**src/rtl/fwd_sel_ctrl_if.sv**
```systemverilog
// fwd_sel_ctrl_if: bundle between the ID-stage decode/hazard logic and the
// EX operand-forwarding controller.
//   master : ID side. Drives id_* fields and flush; receives the selects,
//            stall and the shadow destination registers.
//   slave  : forwarding controller (fwd_sel_ctrl).
// Signals:
//   id_valid, id_rs, id_rt, id_dst, id_we, id_load, flush : ID instruction
//   sel_a, sel_b  : registered 2-bit ALU operand mux selects
//   stall         : combinational load-use stall
//   ex_dst, mem_dst, wb_dst : shadow destination registers
interface fwd_sel_ctrl_if #(
  parameter int RA_W = 5
);
  logic            id_valid;
  logic [RA_W-1:0] id_rs;
  logic [RA_W-1:0] id_rt;
  logic [RA_W-1:0] id_dst;
  logic            id_we;
  logic            id_load;
  logic            flush;
  logic [1:0]      sel_a;
  logic [1:0]      sel_b;
  logic            stall;
  logic [RA_W-1:0] ex_dst;
  logic [RA_W-1:0] mem_dst;
  logic [RA_W-1:0] wb_dst;

  modport master (
    output id_valid, id_rs, id_rt, id_dst, id_we, id_load, flush,
    input  sel_a, sel_b, stall, ex_dst, mem_dst, wb_dst
  );

  modport slave (
    input  id_valid, id_rs, id_rt, id_dst, id_we, id_load, flush,
    output sel_a, sel_b, stall, ex_dst, mem_dst, wb_dst
  );
endinterface

```
**src/rtl/fwd_sel_ctrl.sv**
```systemverilog
// fwd_sel_ctrl: EX-stage ALU operand forwarding select generator.
// Tracks a shadow of the destination/write-enable of the instructions in EX,
// MEM and WB, decides each operand's forwarding source while the consumer is
// still in ID, and registers the selects on the edge that moves it into EX.
// Raises a one-cycle load-use stall (bubble into EX) when needed.
//
// Ports:
//   clk    : clock, rising edge
//   rst_n  : asynchronous active-low reset
//   bus    : fwd_sel_ctrl_if.slave (ID fields, flush, sel_a/sel_b, stall,
//            ex_dst/mem_dst/wb_dst)
// Select codes: 00 regfile, 01 EX/MEM ALU, 10 MEM/WB data, 11 WB bypass latch.
//
// Build option: FWD_SEL_WB_BYPASS_EN
//   defined   - a WB-stage match selects 11 (external last-write latch).
//   undefined - register file is write-first; WB matches select 00 and
//               code 11 is never produced.
module fwd_sel_ctrl #(
  parameter int RA_W     = 5,
  parameter int ZERO_REG = 0
) (
  input logic          clk,
  input logic          rst_n,
  fwd_sel_ctrl_if.slave bus
);

  localparam logic [RA_W-1:0] ZR = RA_W'(ZERO_REG);

  // Only EX needs the load flag (load-use check); the WB write-enable only
  // matters when the bypass latch exists.
  logic [RA_W-1:0] ex_dst_q, mem_dst_q, wb_dst_q;
  logic            ex_we_q, ex_load_q, mem_we_q;
`ifdef FWD_SEL_WB_BYPASS_EN
  logic            wb_we_q;
`endif

  logic       stall_c;
  logic       adv;
  logic [1:0] sel_a_d, sel_b_d;
  logic [1:0] sel_a_q, sel_b_q;

  // Youngest producer wins: EX beats MEM beats WB.
  function automatic logic [1:0] fwd_code(input logic [RA_W-1:0] s);
    logic [1:0] c;
    c = 2'b00;
    if (s == ZR)
      c = 2'b00;
    else if (ex_we_q && ex_dst_q == s)
      c = 2'b01;
    else if (mem_we_q && mem_dst_q == s)
      c = 2'b10;
`ifdef FWD_SEL_WB_BYPASS_EN
    else if (wb_we_q && wb_dst_q == s)
      c = 2'b11;
`endif
    return c;
  endfunction

  always_comb begin
    stall_c = bus.id_valid & ~bus.flush & ex_load_q & ex_we_q &
              (ex_dst_q != ZR) &
              ((ex_dst_q == bus.id_rs) | (ex_dst_q == bus.id_rt));
    adv     = bus.id_valid & ~stall_c & ~bus.flush;
    sel_a_d = fwd_code(bus.id_rs);
    sel_b_d = fwd_code(bus.id_rt);
  end

  always_ff @(posedge clk or negedge rst_n) begin
    if (!rst_n) begin
      ex_dst_q  <= '0;
      ex_we_q   <= 1'b0;
      ex_load_q <= 1'b0;
      mem_dst_q <= '0;
      mem_we_q  <= 1'b0;
      wb_dst_q  <= '0;
`ifdef FWD_SEL_WB_BYPASS_EN
      wb_we_q   <= 1'b0;
`endif
      sel_a_q   <= '0;
      sel_b_q   <= '0;
    end else begin
      wb_dst_q  <= mem_dst_q;
`ifdef FWD_SEL_WB_BYPASS_EN
      wb_we_q   <= mem_we_q;
`endif
      mem_dst_q <= ex_dst_q;
      mem_we_q  <= ex_we_q;
      if (adv) begin
        ex_dst_q  <= bus.id_dst;
        ex_we_q   <= bus.id_we;
        ex_load_q <= bus.id_load;
        sel_a_q   <= sel_a_d;
        sel_b_q   <= sel_b_d;
      end else begin
        ex_dst_q  <= '0;
        ex_we_q   <= 1'b0;
        ex_load_q <= 1'b0;
        sel_a_q   <= '0;
        sel_b_q   <= '0;
      end
    end
  end

  assign bus.sel_a   = sel_a_q;
  assign bus.sel_b   = sel_b_q;
  assign bus.stall   = stall_c;
  assign bus.ex_dst  = ex_dst_q;
  assign bus.mem_dst = mem_dst_q;
  assign bus.wb_dst  = wb_dst_q;

endmodule

```
**src/flat_wrapper.sv**
```systemverilog
// flat-port wrapper written by rule: the top's interface ports become plain ports
module fwd_sel_ctrl_flat 
#(
  parameter int RA_W     = 5,
  parameter int ZERO_REG = 0
)
  (clk, rst_n, bus_id_valid, bus_id_rs, bus_id_rt, bus_id_dst, bus_id_we, bus_id_load, bus_flush, bus_sel_a, bus_sel_b, bus_stall, bus_ex_dst, bus_mem_dst, bus_wb_dst);
  fwd_sel_ctrl_if #(.RA_W(RA_W)) bus_i ();
  input logic clk;
  input logic rst_n;
  input wire logic [$bits(bus_i.id_valid)-1:0] bus_id_valid;
  input wire logic [$bits(bus_i.id_rs)-1:0] bus_id_rs;
  input wire logic [$bits(bus_i.id_rt)-1:0] bus_id_rt;
  input wire logic [$bits(bus_i.id_dst)-1:0] bus_id_dst;
  input wire logic [$bits(bus_i.id_we)-1:0] bus_id_we;
  input wire logic [$bits(bus_i.id_load)-1:0] bus_id_load;
  input wire logic [$bits(bus_i.flush)-1:0] bus_flush;
  output wire logic [$bits(bus_i.sel_a)-1:0] bus_sel_a;
  output wire logic [$bits(bus_i.sel_b)-1:0] bus_sel_b;
  output wire logic [$bits(bus_i.stall)-1:0] bus_stall;
  output wire logic [$bits(bus_i.ex_dst)-1:0] bus_ex_dst;
  output wire logic [$bits(bus_i.mem_dst)-1:0] bus_mem_dst;
  output wire logic [$bits(bus_i.wb_dst)-1:0] bus_wb_dst;
  assign bus_i.id_valid = bus_id_valid;
  assign bus_i.id_rs = bus_id_rs;
  assign bus_i.id_rt = bus_id_rt;
  assign bus_i.id_dst = bus_id_dst;
  assign bus_i.id_we = bus_id_we;
  assign bus_i.id_load = bus_id_load;
  assign bus_i.flush = bus_flush;
  assign bus_sel_a = bus_i.sel_a;
  assign bus_sel_b = bus_i.sel_b;
  assign bus_stall = bus_i.stall;
  assign bus_ex_dst = bus_i.ex_dst;
  assign bus_mem_dst = bus_i.mem_dst;
  assign bus_wb_dst = bus_i.wb_dst;
  fwd_sel_ctrl #(.RA_W(RA_W), .ZERO_REG(ZERO_REG)) u_core (.clk(clk), .rst_n(rst_n), .bus(bus_i));
endmodule
```
**config.mk**
```make
export PLATFORM = ihp-sg13g2
export DESIGN_NAME = fwd_sel_ctrl_flat
export DESIGN_NICKNAME = d
export VERILOG_FILES = /design/src/rtl/fwd_sel_ctrl_if.sv /design/src/rtl/fwd_sel_ctrl.sv /design/src/flat_wrapper.sv
export SDC_FILE = /design/constraint.sdc
export NUM_CORES = 1
export LEC_CHECK = 0
export ABC_AREA = 1
export BUFFER_PORTS_ARGS = -buffer_cell sg13g2_buf_2
export CAP_MARGIN = 20
export CORE_UTILIZATION = 45
export CTS_CLUSTER_SIZE = 7
export DETAILED_ROUTE_END_ITERATION = 8
export GPL_ROUTABILITY_DRIVEN = 1
export PLACE_DENSITY = 0.88
export SYNTH_ARGS = -nofsm -noshare
export SYNTH_HDL_FRONTEND = slang
export SYNTH_SLANG_ARGS = --single-unit
```
**constraint.sdc**
```tcl
create_clock -name clk -period 0.8 [get_ports clk]
set_input_delay 0 -clock clk [delete_from_list [all_inputs] [get_ports clk]]
set_output_delay 0 -clock clk [all_outputs]
set_load 0.01 [all_outputs]
```
==> results of run 1 <==
[per-stage QoR]
step	cell area [sq um]	worst slack, ns	power, mW
6_report	2630	-0.191	2.15
2_1_floorplan	1920	-0.0375	1.66
3_5_place_dp	2400	-0.105	1.77
5_1_grt	2630	-0.317	2.24
4_1_cts	2640	-0.189	2.17
3_3_place_gp	2400	-0.0811	1.76
[per-layer routing]
metal	share of wire	GRT usage	vias up
Metal4	0.024	0.000996	0
Metal5	0	0	-
Metal1	-	-	485
Metal3	0.42	0.0885	21
Metal2	0.56	0.179	355
[Yosys cell counts, drive strengths merged]
cell type   n  share of area
nand3b      1         0.0066
nor2b      14          0.089
nand2b      1         0.0047
nand3       1         0.0047
nor3        7          0.033
a21oi       2          0.012
a22oi       1         0.0057
inv         9          0.026
dfrbpq     22           0.56
nor2       11          0.044
buf         1          0.012
xor2        8          0.061
nand2      15          0.066
xnor2       8          0.061
o21ai       2         0.0095
[cell families after synthesis]
logic type,synth area share
xor gates and xnor gates,0.122
and+or+nand+nor,0.249
AOI/OAI and AO/OA,0.0275
buffers and inverters,0.0380
DFF,0.564
[what timing repair did]
action | in CTS | in global routing
pin swaps | 1 | 2
endpoints found under the setup margin | 12 | 12
resized for setup | 5 | 0
endpoints found under the hold margin | 7 | 0
hold buffers | 7 | 0
gates cloned | 0 | 0
setup buffers | 6 | 0
[area by class of cell]
type                    instances  area, sq um  area share
clock inverters                 2         10.9     0.00414
clock buffers                   6         52.6      0.0200
multi-input cells              71          775       0.294
inverters                       9         49.0      0.0186
repair buffers                 67          659       0.250
flip-flops and latches         22         1090       0.413
[where the power goes]
| group | switching (mW) | total (mW) | internal (mW) |
|---|---|---|---|
| clock network | 0.233 | 0.379 | 0.146 |
| registers | 0.0167 | 1.53 | 1.52 |
| logic | 0.106 | 0.241 | 0.135 |
| total | 0.356 | 2.15 | 1.80 |
[state kept, by name, indices dropped and copies added (netlist names)]
register            cells
u_core.bus.mem_dst      5
u_core.bus.ex_dst       5
u_core.mem_we_q         1
u_core.bus.sel_a        2
u_core.bus.wb_dst       5
u_core.ex_load_q        1
u_core.ex_we_q          1
u_core.bus.sel_b        2
[worst max path at each step]
| stage | startpoint | end | slack, ns |
|---|---|---|---|
| CTS | u_core.bus.ex_dst[4] | bus_stall | -0.19 |
| global placement | u_core.bus.ex_dst[2] | u_core.bus.sel_b[0] | -0.08 |
| detailed placement | u_core.bus.ex_dst[2] | u_core.bus.sel_b[0] | -0.10 |
| global route | u_core.bus.ex_dst[4] | bus_stall | -0.32 |
| finish | u_core.bus.ex_dst[1] | bus_stall | -0.19 |
| floorplan | u_core.bus.ex_dst[0] | u_core.bus.sel_b[0] | -0.04 |
==> run metrics, run 1 <==
status complete, but fails checks; failing checks negative setup slack; CTS Sinks 22; largest net degree at the start of global routing 9; first-pass GRT wire length 6600 microns; HPWL after detailed placement 3140 microns; vias 861; max-slew violation count 0; CP peak stage delay 0.22 ns; Clock Path Buffers 2; Std-Cell Rows 16; Final ANT Viol Nets 0; pins over their fanout limit 0; RePlAce Congestion 0.545; Final setup viols 12; Sum Neg Setup Slack -2.00 ns; Worst Path Buf+Inv 3; initial antenna violation count 0; CTS tree done; routed len/inst 22.6 microns; DRC Markers 0; Via density approximately 4.9; worst endpoint required time 0.80 ns; Crit Path Class flip-flop to primary output; WP data arrival approximately 0.99 ns; commonest non-fill, non-tap cell in the layout buf_2; Synth cell types 19; max-cap violations 0; Mapped Area 1910 sq um; cell count after synthesis 103; #FFs+latches synth 22; Tmin final 0.991 ns; placeable core region ~3900 sq um; Reg2Reg Setup Slack -0.17 ns; Max VDD drop 0.00869 V; CP most frequent cell nand2_2; Hold Path Class input pin to async pin; grt ovf 0; Warnings, synthesis 1; Detailed Route WL 4010 microns; setup slack after layout -0.191 ns; Root Buffer Master buf_2; Die H 100 microns; worst path cell trace xnor2_1, nand2_1, nor2_2, nand2_2, nand2_2, nand2_2, buf_1, inv_1, buf_2; Tap Cells 0; Final #Nets 197; Pwr Density around 820 nW/um^2; WP depth 9; WL Metal4 98 microns; RSZ-0062 raised after global routing yes; Inst Count DP 158; Worst Path Max Fanout 4; reg2reg path depth 10; crit-path leading delay family simple AND/OR/NAND/NOR gates; vias in the first global route 976; Max Fclk around 1000 MHz; CTS buffer count 5; DIE WIDTH between 100 and 150 microns; Net Count, Synth roughly 120; fill count between 150 and 200; Total Routing Usage GR 0.0643; Max H-tree Level 2; final std cells w/o fill 177; Routed Metal2 length between 2000 and 2500 microns; Clock Latency Late Sink 0.20 ns; final worst-path cycle share 1.24; leakage power 96.8 nW; Critical Path End Type primary output; starting DRC count in detailed routing 49; port buffer count 40; slowest stage cell, crit path dfrbpq_2; Die Area about 10000 sq um; Slew HR 0.916; Avg Inst Size Synth between 15 and 20 sq um; Hold WS 0.0361 ns; R2R Path End u_core.bus.ex_dst[3]; Area Growth Syn to Fin 37.8%; drt pass-1 iters 4; CTS clk-pin slew, worst paths 0.07 ns; layout cell share with drive strength beyond 1 0.424; Metal3 routed WL 1680 microns; Initial Util 0.487; most frequent cells in the layout buf_2 (47), buf_1 (17), dfrbpq_1 (17); Fin. Hold Viols 0; final core occ 0.672; I/O pins 41; post-synthesis sequential area ratio 0.564; Layout Skew 0.00759 ns; crit path launch type flip-flop; Reg-to-Reg Start u_core.bus.ex_dst[1]; worst slew pin tran 0.212 ns; n_diodes 0
(Power assumes the default switching activity.)
==> run 2: changes to the inputs <==
--- a/config.mk
+++ b/config.mk
@@ -13,6 +13,7 @@
 export DETAILED_ROUTE_END_ITERATION = 8
 export GPL_ROUTABILITY_DRIVEN = 1
 export PLACE_DENSITY = 0.88
+export SKIP_CTS_REPAIR_TIMING = 1
 export SYNTH_ARGS = -nofsm -noshare
 export SYNTH_HDL_FRONTEND = slang
 export SYNTH_SLANG_ARGS = --single-unit
==> run 2 against run 1 <==
  * The flow still finishes with violations (negative setup slack)
  * Sequential power about the same
  * Wire length up 0.67%
  * Flip-flop and latch count unchanged
  * Largest cell class unchanged
  * Core utilization up 0.23 points
  * Via count up 2.4%
  * Final cell count down 0.56%
  * Power up 0.24%
  * Critical path type unchanged
  * Fmax down 3.4%
  * Global-route usage down 0.50 points
  * Setup slack worse by 0.035 ns
  * Combinational power up 2%
  * Sequential share of layout area down 0.14 points
==> run metrics, run 2 (synthesis results as in run 1) <==
slowest stage cell, crit path dfrbpq_2; DIE WIDTH 100 microns (unchanged); WP data arrival 1.03 ns (+0.04 ns); largest net degree at the start of global routing 9 (unchanged); Root Buffer Master buf_2; layout cell share with drive strength beyond 1 0.449 (+0.0251); Hold WS 0.0356 ns (-0.000518 ns); status complete, but fails checks; worst endpoint required time 0.80 ns (about the same); Pwr Density 817 nW/um^2 (-0.11%); Clock Latency Late Sink 0.20 ns (about the same); Worst Path Max Fanout 4 (unchanged); Routed Metal2 length 2180 microns (-2.0%); port buffer count 40 (unchanged); Metal3 routed WL 1710 microns (+1.4%); CTS Sinks 22 (unchanged); Critical Path End Type primary output; fill count 199 (+1.5%); Tap Cells 0 (unchanged); Initial Util 0.487 (unchanged); RSZ-0062 raised after global routing yes; max-cap violations 0 (unchanged); starting DRC count in detailed routing 52 (+6.1%); total power 2.16 mW (+0.24%); CTS tree done; Inst Count DP 158 (unchanged); Area Growth Syn to Fin 38.3%; vias in the first global route 918 (-5.9%); initial antenna violation count 0 (unchanged); DRC Markers 0 (unchanged); Std-Cell Rows 16 (unchanged); crit-path leading delay family simple AND/OR/NAND/NOR gates; worst slew pin tran 0.212 ns (-0.000127 ns); RePlAce Congestion 0.545 (unchanged); I/O pins 41 (unchanged); grt ovf 0 (unchanged); most frequent cells in the layout buf_2 (48), dfrbpq_1 (17), buf_1 (15); commonest non-fill, non-tap cell in the layout buf_2; final worst-path cycle share 1.28 (+0.0442); Final ANT Viol Nets 0 (unchanged); Layout Skew 0.00965 ns (+0.00206 ns); Max Fclk 975 MHz (-3.4%); CTS clk-pin slew, worst paths 0.07 ns (about the same); worst path cell trace xnor2_1, nand2_1, nor2_2, nand2_2, nand2_2, nand2_2, buf_1, inv_1, buf_2; crit path launch type flip-flop; max-slew violation count 0 (unchanged); vias 882 (+2.4%); Via density 5.01 (+3.0%); Tmin final 1.03 ns (+0.0353 ns); first-pass GRT wire length 6070 microns (-8.0%); Hold Path Class input pin to async pin; Die H 100 microns (unchanged); Max H-tree Level 2 (unchanged); routed len/inst 22.9 microns (+1.2%); Slew HR 0.916 (about the same); Die Area 10000 sq um (unchanged); final std cells w/o fill 176 (-0.56%); CP peak stage delay 0.23 ns (about the same); final core occ 0.674 (+0.00231); Worst Path Buf+Inv 3 (unchanged); placeable core region 3920 sq um (unchanged); Crit Path Class flip-flop to primary output; pins over their fanout limit 0 (unchanged); Final setup viols 12 (unchanged); HPWL after detailed placement 3140 microns (unchanged); leakage power 96.6 nW (-0.18%); failing checks negative setup slack; CTS buffer count 5 (unchanged); pre-CTS setup slack -0.105 ns (unchanged); Detailed Route WL 4040 microns (+0.67%); CP most frequent cell nand2_2; Total Routing Usage GR 0.0593 (-0.00495); setup slack after layout -0.226 ns (-0.0353 ns); n_diodes 0 (unchanged); Clock Path Buffers 2 (unchanged); Fin. Hold Viols 0 (unchanged); Max VDD drop 0.00865 V (-0.51%); drt pass-1 iters 4 (unchanged); Final #Nets 196 (-0.51%); WL Metal4 147 microns (+50%)
==> run 2: final timing paths <==
| check | slack (ns) | end | from | cells past startpoint |
|---|---|---|---|---|
| min in group clk | 0.07 | u_core.bus.sel_a[0] | bus_flush | 5 |
| min reg2reg | 0.23 | u_core.mem_we_q | u_core.ex_we_q | 0 |
| max in group asynchronous | 0.55 | u_core.bus.wb_dst[3] | rst_n | 2 |
| max reg2reg | -0.14 | u_core.bus.ex_dst[3] | u_core.bus.ex_dst[4] | 9 |
| max | -0.23 | bus_stall | u_core.bus.ex_dst[4] | 9 |
| min | 0.04 | u_core.ex_we_q | rst_n | 1 |
==> run 2: worst reg2reg max path: cells and delay by family (launching register included) <==
kind,cells,stage delay [ns]
and+or+nand+nor,7,0.40
DFF,1,0.23
xor gates and xnor gates,1,0.10
buffers and inverters,1,0.09
==> run 2: where the power goes <==
| group | switching (mW) | internal (mW) | total, mW |
|---|---|---|---|
| combinational | 0.108 | 0.137 | 0.245 |
| clock | 0.233 | 0.146 | 0.380 |
| sequential | 0.0177 | 1.52 | 1.53 |
| total | 0.359 | 1.80 | 2.16 |
==> run 2: layout make-up <==
class	instances	area (sq um)	area share
clock buffers	6	52.6	0.0199
multi-input cells	71	789	0.299
repair buffers	66	653	0.247
flip-flops and latches	22	1090	0.411
clock inverters	2	10.9	0.00412
inverters	9	49.0	0.0185
==> run 2: per-layer routing <==
metal,vias up,part of all wire,GRT usage
Metal2,378,0.54,0.159
Metal5,-,0,0
Metal4,0,0.036,0.000996
Metal1,483,-,-
Metal3,21,0.42,0.0863
==> run 2: stage by stage <==
step,setup TNS (ns),cell area (sq um)
6_report,-1.62,2640
5_1_grt,-2.43,2640
4_1_cts,-1.43,2460
3_5_place_dp,-0.956,2400
3_3_place_gp,-0.603,2400
2_1_floorplan,-0.373,1920
